### config.mk
export PLATFORM = asap7
export DESIGN_NAME = ifetch_unit
export DESIGN_NICKNAME = d
export VERILOG_FILES = /design/src/rtl/arm32_base.sv /design/src/rtl/fetch_slot_ring.sv /design/src/rtl/ifetch_unit.sv
export SDC_FILE = /design/constraint.sdc
export NUM_CORES = 1
export LEC_CHECK = 0
export BUFFER_PORTS_ARGS = -buffer_cell BUFx2_ASAP7_75t_R
export CAP_MARGIN = 10
export CORE_MARGIN = 0.5
export CORE_UTILIZATION = 40
export CORNER = TC
export DETAILED_ROUTE_END_ITERATION = 16
export PLACE_DENSITY = 0.71
export SKIP_CTS_REPAIR_TIMING = 1
export SLEW_MARGIN = 25
export SYNTH_ARGS = -nofsm -noshare
export SYNTH_HDL_FRONTEND = slang
export SYNTH_SLANG_ARGS = --single-unit
### constraint.sdc
# times in ps, capacitances in fF
create_clock -name clk -period 1200 [get_ports clk]
set_clock_uncertainty 20 [all_clocks]
set_input_delay 180 -clock clk [delete_from_list [all_inputs] [get_ports clk]]
set_output_delay 180 -clock clk [all_outputs]
set_load 2 [all_outputs]
### src/rtl/arm32_base.sv
// Constants shared across the fetch front end.
// Reset PC and architectural word size.
package arm32_base;
   localparam logic [31:0] RESET_PC   = 32'd0;
   localparam int unsigned WORD_BYTES = 4;
endpackage

### src/rtl/fetch_slot_ring.sv
// In-order slot ring: fetch PC, fetched word and filled flag per slot.
// Tracks alloc/fill/head pointers, used and in-flight counts.
module fetch_slot_ring
   import arm32_base::*;
#(
   parameter int QDEPTH = 2,
   localparam int PW = $clog2(QDEPTH),
   localparam int CW = PW + 1
) (
   input  logic          clk,
   input  logic          i_reset,
   input  logic          i_flush,
   input  logic          i_alloc_en,
   input  logic [31:0]   i_alloc_pc,
   input  logic          i_fill_en,
   input  logic [31:0]   i_fill_data,
   input  logic          i_deq_en,
   output logic [CW-1:0] o_used,
   output logic [CW-1:0] o_pend,
   output logic [31:0]   o_inst,
   output logic [31:0]   o_inst_pc,
   output logic          o_inst_valid
);

   localparam logic [PW-1:0] P_ONE = PW'(1);

   logic [31:0]       r_pc   [QDEPTH];
   logic [31:0]       r_word [QDEPTH];
   logic [QDEPTH-1:0] r_filled;
   logic [PW-1:0]     r_alloc;
   logic [PW-1:0]     r_fill;
   logic [PW-1:0]     r_head;
   logic [CW-1:0]     r_used;
   logic [CW-1:0]     r_pend;

   always_ff @(posedge clk) begin
      if (i_reset || i_flush) begin
         r_alloc  <= '0;
         r_fill   <= '0;
         r_head   <= '0;
         r_used   <= '0;
         r_pend   <= '0;
         r_filled <= '0;
         for (int i = 0; i < QDEPTH; i++) begin
            r_pc[i]   <= RESET_PC;
            r_word[i] <= '0;
         end
      end else begin
         // Clear on dequeue so a stale flag never shows as a valid head.
         if (i_deq_en) begin
            r_filled[r_head] <= 1'b0;
            r_head           <= r_head + P_ONE;
         end
         if (i_alloc_en) begin
            r_pc[r_alloc]     <= i_alloc_pc;
            r_filled[r_alloc] <= 1'b0;
            r_alloc           <= r_alloc + P_ONE;
         end
         if (i_fill_en) begin
            r_word[r_fill]   <= i_fill_data;
            r_filled[r_fill] <= 1'b1;
            r_fill           <= r_fill + P_ONE;
         end
         r_used <= r_used + CW'(i_alloc_en) - CW'(i_deq_en);
         r_pend <= r_pend + CW'(i_alloc_en) - CW'(i_fill_en);
      end
   end

   assign o_used       = r_used;
   assign o_pend       = r_pend;
   assign o_inst_valid = r_filled[r_head];
   assign o_inst       = r_filled[r_head] ? r_word[r_head] : '0;
   assign o_inst_pc    = r_pc[r_head];

endmodule

### src/rtl/ifetch_unit.sv
// Instruction fetch: issues pc to imem, buffers words in order,
// and squashes wrong-path fetches on a taken branch.
module ifetch_unit
   import arm32_base::*;
#(
   parameter int QDEPTH = 2
) (
   input  logic        clk,
   input  logic        reset,
   input  logic [31:0] pc,
   input  logic        branch_taken,
   output logic        do_update,
   output logic        imem_req,
   output logic [31:0] imem_addr,
   input  logic        imem_gnt,
   input  logic        imem_rvalid,
   input  logic [31:0] imem_rdata,
   output logic [31:0] inst,
   output logic [31:0] inst_pc,
   output logic        inst_valid,
   input  logic        inst_ready
);

   localparam int CW = $clog2(QDEPTH) + 1;
   localparam logic [CW-1:0] C_ONE = CW'(1);

   logic [CW-1:0] w_used;
   logic [CW-1:0] w_pend;
   logic [CW-1:0] r_discard;
   logic [CW:0]   w_credits;
   logic          w_deq;
   logic          w_flush;
   logic          w_grant;
   logic          w_rv_ok;
   logic          w_fill;

   assign w_deq   = inst_valid && inst_ready;
   assign w_flush = w_deq && branch_taken;

   // The slot freed by this cycle's dequeue can be reused at once.
   assign w_credits = (CW+1)'(QDEPTH) + (CW+1)'(w_deq)
                    - {1'b0, w_used} - {1'b0, r_discard};

   assign imem_req  = !reset && (w_credits != '0) && !w_flush;
   assign imem_addr = pc;
   assign w_grant   = imem_req && imem_gnt;
   assign do_update = w_grant || (w_flush && !reset);

   assign w_rv_ok = imem_rvalid && ((r_discard != '0) || (w_pend != '0));
   assign w_fill  = imem_rvalid && (r_discard == '0)
                 && (w_pend != '0) && !w_flush;

   // On flush every in-flight response must be dropped, minus the one
   // consumed this cycle (from discard or from a squashed slot).
   always_ff @(posedge clk) begin
      if (reset) begin
         r_discard <= '0;
      end else if (w_flush) begin
         r_discard <= r_discard + w_pend - CW'(w_rv_ok);
      end else if (imem_rvalid && (r_discard != '0)) begin
         r_discard <= r_discard - C_ONE;
      end
   end

   fetch_slot_ring #(
      .QDEPTH(QDEPTH)
   ) u_ring (
      .clk         (clk),
      .i_reset     (reset),
      .i_flush     (w_flush),
      .i_alloc_en  (w_grant),
      .i_alloc_pc  (pc),
      .i_fill_en   (w_fill),
      .i_fill_data (imem_rdata),
      .i_deq_en    (w_deq),
      .o_used      (w_used),
      .o_pend      (w_pend),
      .o_inst      (inst),
      .o_inst_pc   (inst_pc),
      .o_inst_valid(inst_valid)
   );

endmodule
### asap7_excerpts/config.mk
# Excerpt of asap7/config.mk
# A value set with ?= is a default, which the design's own settings replace.
export DONT_USE_CELLS          = *x1p*_ASAP7* *xp*_ASAP7*
export DONT_USE_CELLS          += SDF* ICG*
export IO_PLACER_H             ?= M4
export IO_PLACER_V             ?= M5
export MIN_ROUTING_LAYER       ?= M2
export MIN_CLK_ROUTING_LAYER   ?= M4
export MAX_ROUTING_LAYER       ?= M7
### asap7_excerpts/tech.lef
# Excerpt of asap7/lef/asap7_tech_1x_201209.lef
LAYER M1
  TYPE ROUTING ;
  DIRECTION VERTICAL ;
  PITCH 0.036 ;
  WIDTH 0.018 ;
END M1
LAYER M2
  TYPE ROUTING ;
  DIRECTION HORIZONTAL ;
  WIDTH 0.018 ;
  PITCH 0.045 0.036 ;
END M2
LAYER M3
  TYPE ROUTING ;
  DIRECTION VERTICAL ;
  PITCH 0.036 ;
  WIDTH 0.018 ;
END M3
LAYER M4
  TYPE ROUTING ;
  DIRECTION HORIZONTAL ;
  PITCH 0.048 ;
  WIDTH 0.024 ;
END M4
LAYER M5
  TYPE ROUTING ;
  DIRECTION VERTICAL ;
  PITCH 0.048 ;
  WIDTH 0.024 ;
END M5
LAYER M6
  TYPE ROUTING ;
  DIRECTION HORIZONTAL ;
  PITCH 0.064 ;
  WIDTH 0.032 ;
END M6
LAYER M7
  TYPE ROUTING ;
  DIRECTION VERTICAL ;
  PITCH 0.064 ;
  WIDTH 0.032 ;
  TYPE ROUTING ;
  DIRECTION VERTICAL ;
END M7
# Excerpt of asap7/lef/asap7sc7p5t_28_R_1x_220121a.lef
SITE asap7sc7p5t
  CLASS CORE ;
  SIZE 0.054 BY 0.270 ;
END asap7sc7p5t
### asap7_excerpts/setRC.tcl
# Excerpt of asap7/setRC.tcl
# kohm/um and fF/um, for estimates until the routed wires are extracted.
set_layer_rc -layer M2 -resistance 4.62311E-02 -capacitance 1.84542E-01
set_layer_rc -layer M3 -resistance 3.63251E-02 -capacitance 1.53955E-01
set_layer_rc -layer M4 -resistance 2.03083E-02 -capacitance 1.89434E-01
set_layer_rc -layer M5 -resistance 1.93005E-02 -capacitance 1.71593E-01
set_layer_rc -layer M6 -resistance 1.18619E-02 -capacitance 1.76146E-01
set_layer_rc -layer M7 -resistance 1.25311E-02 -capacitance 1.47030E-01
set_wire_rc -signal -resistance 3.23151E-02 -capacitance 1.73323E-01
set_wire_rc -clock -resistance 5.13971E-02 -capacitance 1.44549E-01
### asap7_excerpts/cells.lib
/* Excerpt of the cell library that the flow read, with its values unchanged. Cells: for some kinds
   of gate, the type with the most total area after synthesis. Some cells of the worst setup path
   after layout are included. Some of that path's arcs have their delay table, in full. Where
   several tables fit an arc's edges, the slowest sets its delay; tables that set no delay on this
   path are left out. The other tables are samples, cut to their first index points. Units and
   nominal conditions, the same in each file, are given once. Everything else is left out. */
/* asap7/lib/NLDM/asap7sc7p5t_INVBUF_RVT_TT_nldm_220122.lib.gz */
library (asap7sc7p5t_INVBUF_RVT_TT_nldm_211120) {
  delay_model : table_lookup;
  capacitive_load_unit (1,ff);
  leakage_power_unit : "1pW";
  time_unit : "1ps";
  voltage_unit : "1V";
  nom_temperature : 25;
  nom_voltage : 0.7;
  operating_conditions (PVT_0P7V_25C) {
    process : 1;
    temperature : 25;
    voltage : 0.7;
  }
  lu_table_template (delay_template_7x7_x1) {
    variable_1 : input_net_transition;
    variable_2 : total_output_net_capacitance;
  }
  cell (BUFx2_ASAP7_75t_R) {
    area : 0.0729;
    pin (Y) {
      direction : output;
      function : "A";
      timing () {
        related_pin : "A";
        timing_sense : positive_unate;
        timing_type : combinational;
        cell_fall (delay_template_7x7_x1) {
          index_1 ("5, 10, 20, 40, 80, 160, 320");
          index_2 ("1.44, 2.88, 5.76, 11.52, 23.04, 46.08, 92.16");
          values ( \
            "18.469, 21.5177, 26.7805, 36.4587, 55.2937, 92.8053, 167.651", \
            "20.1543, 23.2247, 28.4881, 38.1668, 57.0363, 94.5265, 169.396", \
            "23.8343, 26.8191, 32.0155, 41.7962, 60.6564, 98.2173, 173.081", \
            "30.2713, 33.4216, 38.7057, 48.4234, 67.1997, 104.667, 179.54", \
            "39.1506, 42.5447, 48.1008, 57.9234, 76.8625, 114.324, 189.127", \
            "51.4428, 55.2048, 61.1634, 71.2342, 90.1515, 127.804, 202.553", \
            "67.8243, 72.1925, 78.8022, 89.4095, 108.375, 145.638, 220.33" \
          );
        }
      }
    }
    pin (A) {
      direction : input;
      capacitance : 0.534279;
      rise_capacitance : 0.534279;
      fall_capacitance : 0.53423;
    }
  }
}
/* asap7/lib/NLDM/asap7sc7p5t_OA_RVT_TT_nldm_211120.lib.gz */
library (asap7sc7p5t_OA_RVT_TT_nldm_211120) {
  lu_table_template (delay_template_7x7_x1) {
    variable_1 : input_net_transition;
    variable_2 : total_output_net_capacitance;
  }
  power_lut_template (power_template_7x7_x1) {
    variable_1 : input_transition_time;
    variable_2 : total_output_net_capacitance;
  }
  cell (OA211x2_ASAP7_75t_R) {
    area : 0.11664;
    leakage_power () {
      value : 158.446;
    }
    pin (Y) {
      direction : output;
      function : "(A1 * B * C) + (A2 * B * C)";
      timing () {
        related_pin : "B";
        timing_sense : positive_unate;
        timing_type : combinational;
        when : "(A1 * A2 * C)";
        cell_fall (delay_template_7x7_x1) {
          index_1 ("5, 10, 20, 40, 80, 160, 320");
          index_2 ("1.44, 2.88, 5.76, 11.52, 23.04, 46.08, 92.16");
          values ( \
            "35.09, 39.0991, 45.5272, 56.2338, 75.6081, 113.393, 188.486", \
            "36.8354, 40.8781, 47.2683, 57.9714, 77.4708, 115.231, 190.341", \
            "40.1358, 44.159, 50.5925, 61.3056, 80.8182, 118.601, 193.693", \
            "47.7278, 51.6978, 58.1822, 68.9126, 88.4301, 126.244, 201.343", \
            "61.6576, 65.7377, 72.195, 82.9658, 102.491, 140.269, 215.308", \
            "82.877, 87.5061, 94.5731, 105.796, 125.486, 163.275, 238.28", \
            "113.474, 118.779, 126.622, 138.773, 158.961, 196.839, 271.905" \
          );
        }
      }
      internal_power () {
        related_pin : "C";
        when : "(!A1 * A2 * B)";
        rise_power (power_template_7x7_x1) {
          index_1 ("5, 10");
          index_2 ("1.44, 2.88");
          values ( \
            "0.182451, 0.188444", \
            "0.18054, 0.186668" \
          );
        }
      }
    }
    pin (A1) {
      direction : input;
      capacitance : 0.488092;
      rise_capacitance : 0.483123;
      fall_capacitance : 0.488092;
    }
    pin (A2) {
      direction : input;
      capacitance : 0.516908;
      rise_capacitance : 0.516651;
      fall_capacitance : 0.516908;
    }
    pin (B) {
      direction : input;
      capacitance : 0.393812;
      rise_capacitance : 0.393812;
      fall_capacitance : 0.387549;
    }
    pin (C) {
      direction : input;
      capacitance : 0.404454;
      rise_capacitance : 0.404454;
      fall_capacitance : 0.395856;
    }
  }
}
/* asap7/lib/NLDM/asap7sc7p5t_SEQ_RVT_TT_nldm_220123.lib */
library (asap7sc7p5t_SEQ_RVT_TT_nldm_220123) {
  power_lut_template (passive_power_template_7x1) {
    variable_1 : input_transition_time;
  }
  cell (DFFHQNx1_ASAP7_75t_R) {
    area : 0.2916;
    leakage_power () {
      value : 229.737;
    }
    pin (QN) {
      direction : output;
      function : "IQN";
    }
    pin (CLK) {
      direction : input;
      capacitance : 0.474736;
      rise_capacitance : 0.474467;
      fall_capacitance : 0.474736;
      internal_power () {
        when : "(!D * !QN)";
        fall_power (passive_power_template_7x1) {
          index_1 ("5, 10, 20");
          values ( \
            "0.573837, 0.570405, 0.564506" \
          );
        }
      }
    }
    pin (D) {
      direction : input;
      capacitance : 0.558822;
      rise_capacitance : 0.558822;
      fall_capacitance : 0.555706;
    }
    ff (IQN,IQNN) {
      clocked_on : "CLK";
      next_state : "!D";
    }
  }
}
/* asap7/lib/NLDM/asap7sc7p5t_SIMPLE_RVT_TT_nldm_211120.lib.gz */
library (asap7sc7p5t_SIMPLE_RVT_TT_nldm_211120) {
  cell (NAND2x1_ASAP7_75t_R) {
    area : 0.08748;
    leakage_power () {
      value : 91.2355;
    }
    pin (Y) {
      direction : output;
      function : "(!A) + (!B)";
    }
    pin (A) {
      direction : input;
      capacitance : 0.990183;
      rise_capacitance : 0.990183;
      fall_capacitance : 0.953971;
    }
    pin (B) {
      direction : input;
      capacitance : 0.990331;
      rise_capacitance : 0.988843;
      fall_capacitance : 0.990331;
    }
  }
}
**Word level (Yosys, flattened, before mapping)**

Memories as Yosys holds them, arrays and structs flattened. A register that Yosys moved wholly into a read port is not among the register bits.
Index checks and enable logic that the tools add are counted.

- Reduce and logical (&&, ||, !) cells: 26
- Add/subtract/negate cells: 13
- $lt $le $gt $ge: 6
- Bitwise logic cells: 5
- Muxes and demuxes: 34

Operators by type and width:

| operator | number |
|---|---|
| 32-bit 2-to-1 mux | 3 |
| 32-bit OR reduction | 2 |
| 1-bit 2-to-1 mux | 21 |
| 1-bit logical AND | 14 |
| 2-bit 2-to-1 mux | 7 |
| 1-bit by 2-bit < comparator with 1-bit output, second input constant | 3 |
| 2-bit nonzero test | 3 |
| 2-bit by 1-bit subtractor with 2-bit output | 3 |
| 3-bit by 2-bit subtractor with 3-bit output | 2 |
| 2-bit by 1-bit adder with 2-bit output | 2 |
| 2-bit bitwise AND | 2 |
| 2-bit inverter | 2 |
| 1-bit adder, second input constant | 3 |
| 2-bit by 1-bit adder with 3-bit output, first input constant | 1 |
| 1-bit demux with 1-bit select | 3 |
| 1-bit >= comparator, second input constant | 3 |
| 1-bit logical OR | 3 |
| 3-bit nonzero test | 1 |
| 2-bit adder | 1 |
| 1-bit logical NOT | 2 |
| 2-bit logical NOT | 1 |
| 2-bit OR | 1 |
| 2-bit by 1-bit subtractor with 2-bit output, second input constant | 1 |

- Flip-flop bits (word level): 11
- Logic and storage cells: 93
- Memories: 2
- Memory bits (writable): 128

Memory list:

| name | words | width | read ports | clocked after Yosys merged registers in | write ports | line | text |
|---|---|---|---|---|---|---|---|
| u_ring.r_pc | 2 | 32 | 1 | 1 | 2 | fetch_slot_ring.sv:27 | `logic [31:0] r_pc [QDEPTH];` |
| u_ring.r_word | 2 | 32 | 1 | 1 | 2 | fetch_slot_ring.sv:28 | `logic [31:0] r_word [QDEPTH];` |

**Longest topological paths before layout**

- Depth after elaboration: 15
- Depth in mapped cells: 12
- Gate-level depth less buffers: 9

**Hierarchy**

Synthesis repeated with hierarchy kept, for this count alone.

- Cell total of the unflattened synthesis: 695
- Area, all modules: 93.502 sq um

By module, submodules not included:

| module | sequential area each (sq um) | cells each | times used | area an instance (sq um) |
|---|---|---|---|---|
| fetch_slot_ring | 40.241 | 612 | 1 | 85.774 |
| ifetch_unit | 0.583 | 83 | 1 | 7.727 |

**Worst setup path after synthesis**

OpenSTA, ideal clock, no wires.

- Path type: input port to output port
- Start: input port inst_ready
- End: output port do_update
- Required time: 1,000.0 ps
- Cell stages on the path: 7
- Data arrival time: 421.6 ps
- Setup slack: 578.4 ps
- Cell sequence: OA211x2 INVx1 FAx1 OR2x2 OA21x2 AND4x1 AO21x1

- Cells in the longest elaborated chain, start to end: 9
- Elaborated cells between the ends (all ways): 12
- Classes of those cells: add/sub (3); reduce/logical (9)

Ends and longest elaborated chain:

| element | line | text |
|---|---|---|
| start, declared | ifetch_unit.sv:21 | `input logic inst_ready` |
| 1-bit logical AND * | ifetch_unit.sv:37 | `assign w_deq = inst_valid && inst_ready;` |
| 2-bit by 1-bit adder with 3-bit output | ifetch_unit.sv:41 | `assign w_credits = (CW+1)'(QDEPTH) + (CW+1)'(w_deq)` |
| 3-bit by 2-bit subtractor with 3-bit output (2 in a row) | ifetch_unit.sv:42 | `- {1'b0, w_used} - {1'b0, r_discard};` |
| 3-bit nonzero test | ifetch_unit.sv:44 | `assign imem_req = !reset && (w_credits != '0) && !w_flush;` |
| 1-bit logical AND (2 in a row) | ifetch_unit.sv:44 |  |
| 1-bit logical AND | ifetch_unit.sv:46 | `assign w_grant = imem_req && imem_gnt;` |
| 1-bit logical OR * | ifetch_unit.sv:47 | `assign do_update = w_grant \|\| (w_flush && !reset);` |
| end, declared | ifetch_unit.sv:12 | `output logic do_update,` |

Every way passes the cells marked *; elsewhere a longest branch is shown, timed or not.

**Final worst setup path**

Same ends and word-level chain as after synthesis.

**Cells and area after synthesis, for the excerpt's cell types**

Instances and area:

| library cell | number | total area (sq um) |
|---|---|---|
| DFFHQNx1 | 140 | 40.824 |
| OA211x2 | 67 | 7.815 |
| NAND2x1 | 71 | 6.211 |
| BUFx2 | 70 | 5.103 |
| types not in the excerpt (33) | 392 | 38.914 |
| all cells | 740 | 98.867 |

**Slew, load and delay along the final worst setup path**

With extracted wires. A load is pins plus wire; the timer also models wire resistance, so a delay can differ from the table's value at that load.

- Path type: input port to output port
- Input arrival: 180.0 ps

Arcs:

| library cell | arc | edges | input wire delay (ps) | input transition (ps) | fanout | load capacitance (fF) | cell delay (ps) |
|---|---|---|---|---|---|---|---|
| BUFx2 | A to Y | fall to fall | 0.1 | 0.3 | 6 | 4.55 | 22.8 |
| OA211x2 | B to Y | fall to fall | 0.4 | 20.8 | 3 | 2.69 | 43.7 |
| INVx1 | A to Y | fall to rise | 0.5 | 20.1 | 3 | 3.18 | 22.3 |
| FAx1 | CI to SN | rise to fall | 0.2 | 32.4 | 3 | 2.02 | 69.3 |
| OR2x2 | B to Y | fall to fall | 0.2 | 64.0 | 1 | 0.71 | 36.5 |
| OA21x2 | A2 to Y | fall to fall | 0.1 | 10.5 | 5 | 4.33 | 31.4 |
| AND4x1 | D to Y | fall to fall | 0.4 | 22.0 | 4 | 2.92 | 29.8 |
| AO21x1 | B to Y | fall to fall | 0.2 | 24.4 | 1 | 0.93 | 26.4 |
| BUFx2 | A to Y | fall to fall | 0.1 | 12.4 | 1 | 2.15 | 22.4 |

- Data arrival time: 486.9 ps
- Required time: 1,000.0 ps
- Setup slack: 513.1 ps

==> key figures <==
Power and ir drop
  – Tot Pwr: between 0.0004 and 0.0005 W
  – Leakage: between 100 and 150 nW
  – Pwr dens: roughly 4000 nW/µm²
  – VDD IR max: between 1 and 1.5 mV

Finish
  – Commonest non-fill, non-tap cell in the layout: BUFx2
  – Layout area overhead: 16.1%
  – # diodes: 0
  – Commonest non-fill, non-tap cells in the layout: BUFx2, DFFHQNx1, INVx1
  – Area of the multi-input gates: approximately 46 µm²
  – FF+latch area: ~40 µm²
  – # fillers: around 1200
  – Fin nets: around 920
  – Layout cell share with drive strength beyond 1: 45.9%

Worst hold path
  – Worst min path class: register to register
  – Startpoint of the lowest-slack hold path: u_ring.r_word[1][9]
  – Hold depth: 2
  – Hold Path End: u_ring.r_word[1][9]

Die
  – Core box area: roughly 250 µm²
  – Chip width: between 15 and 20 µm
  – Initial Utilization: about two fifths
  – Total I/O pin count: approximately 170
  – Die H: 16.7 µm
  – Die area: about 280 µm²
  – Core Rows: 58

Clock network
  – Clk sinks: 140
  – CTS buffer count: 17
  – Clk buf depth: 2
  – Clock transition at path regs: approximately 16 ps
  – TritonCTS clock tree: built
  – Root buffer cell: BUFx4
  – Htree depth: 4
  – Worst-Skew Late Latency: 84 ps

Critical path
  – Critical path class: input pin to output port
  – Reg2Reg Setup Slack: approximately 700 ps
  – Endpoint type of the worst setup path: output port
  – Worst Path Max Fanout: 6
  – Reg2reg path depth: 12
  – Critical Path Start Type: input pin
  – Worst R2R Start: u_ring.r_head
  – Worst path arrival time: just under 500 ps
  – Reg2reg end: u_ring.r_pc[0][28]
  – WP data required: 1000 ps

Global routing
  – GRT Residual Overflow: 0
  – Vias in the first global route: approximately 6400
  – First-pass GRT wire length: a little under 3 mm
  – Total Routing Usage GR: a little over 8%
  – Pin count of the biggest net entering global routing: 76

STA
  – Post-layout min period: 687 ps
  – Worst hold slack: around 46 ps
  – Final hold violations: 0
  – Period utilisation layout: 57.2%
  – Slew Limit Fails: 0
  – Setup_tns: 0 ps
  – Slew margin rel.: between 30% and 40%
  – Least-Margin Pin Slew: between 200 and 250 ps
  – RSZ-0062 raised after global routing: false
  – Setup violators final: 0
  – Fmax: between 1000 and 1500 MHz

Route
  – Via density: around 7
  – Remaining antenna violation count: 0
  – Via count: roughly 6800
  – Drt pass-1 iters: 3
  – Wire per inst: 1.90 µm
  – Final WL: between 1.5 and 2 mm
  – Drt drc: 0
  – Initial DRC Count: 132

Synth
  – Largest area contributor in the netlist: DFFHQNx1
  – Share of the synthesized area in the top cell type: slightly above 40%
  – Synth Flop Type: DFFHQNx1
  – Post-Synthesis Cells: 740
  – Cell area after synthesis: 98.9 µm²
  – FFs w/ async S/R, synth: 0%
  – YS warnings: 1
  – Flops & latches, synth: 140
  – Synthesized net count: 811
  – Avg Inst Size Synth: about 0.13 µm²
  – Area contributors post-synth: DFFHQNx1, OA211x2, NAND2x1
  – Post-synth cell types: 37
  – Sequential fraction of the synthesis area: 41.3%

Placed design
  – Post-DP HPWL: ~1.2 mm
  – Final RePlAce weighted congestion: roughly 0.53
  – PortBufs: ~170

Outcome
  – Status: complete, no violations

Run
  – Max cap viols: 0
## worst max-delay path: stages
cell and delay [ps]:
BUFx2 23, OA211x2 44, INVx1 22, FAx1 69, OR2x2 36, OA21x2 31
AND4x1 30, AO21x1 26, BUFx2 22
## how the worst max path moves through the flow
stage,slack [ps],cells after the start,endpoint,from
6_report,513,9,do_update,inst_ready
5_1_grt,500,9,do_update,inst_ready
4_1_cts,513,9,do_update,inst_ready
3_5_place_dp,516,9,do_update,inst_ready
3_3_place_gp,518,9,do_update,inst_ready
2_1_floorplan,578,7,do_update,inst_ready
## registers in the layout, indices dropped and copies added (netlist names), named ones only
name	flops
u_ring.r_filled	2
u_ring.r_pc	64
u_ring.o_pend	2
u_ring.r_head	1
u_ring.r_alloc	1
u_ring.r_word	64
r_discard	2
u_ring.r_fill	1
u_ring.o_used	2
## layer usage
metal  GRT usage [%]  wire length (µm)  vias up
M4              2.82               147      122
M5              2.89                79        0
M1                 -                 -     2691
M6                 0                 0        0
M7                 0                 0        -
M2              19.3               775     3630
M3              14.8               855      344
## layout make-up
type	instances	area share, %
Clock buffer	21	3.73
Clock inverter	11	1.56
Inverter	108	4.11
Multi-Input combinational cell	401	39.7
Sequential cell	140	35.6
Tap cell	116	2.95
Timing Repair Buffer	179	12.4
## logic make-up after synthesis
kind of cell | Yosys count | share of synthesized area, %
buffers and inverters | 199 | 12.7
flip-flops | 140 | 41.3
AO/OA/AOI/OAI | 255 | 29.3
AND/OR/NAND/NOR | 139 | 15.5
adder cells (fa/ha/maj) | 1 | 0.206
XOR/XNOR | 6 | 0.973
## stage by stage
| stage | utilization (%) | instance area [µm²] | setup slack, ps | cells |
|---|---|---|---|---|
| 6_report | 46.8 | 115 | 513 | 976 |
| 5_1_grt | 46.8 | 115 | 500 | 976 |
| 4_1_cts | 46.3 | 114 | 513 | 972 |
| 3_5_place_dp | 43.8 | 107 | 516 | 940 |
| 3_3_place_gp | 43.7 | 107 | 518 | 938 |
| 2_1_floorplan | - | 98.9 | 578 | 740 |
## synth_stat cells (2+ instances only)
cell and n:
XNOR2x2 5, BUFx3 14, AOI21x1 5, AO21x1 54
OR2x2 3, AND4x1 3, OA21x2 43, OR3x1 2
AOI211x1 2, DFFHQNx1 140, AO22x2 30, AO22x1 34
BUFx2 70, BUFx12f 4, NOR3x1 33, AND2x2 13
OAI21x1 2, OA211x2 67, AND3x1 4, OR4x1 2
NOR2x1 2, INVx1 108, NAND2x1 71, BUFx6f 2
AO21x2 15
## report_power, final
part	leakage [nW]	internal, W	switching (W)
registers	31.1	0.000171	0.0000148
logic	70.8	0.0000661	0.0000690
clock network	7.89	0.0000801	0.0000631
(Power assumes the default switching activity.)
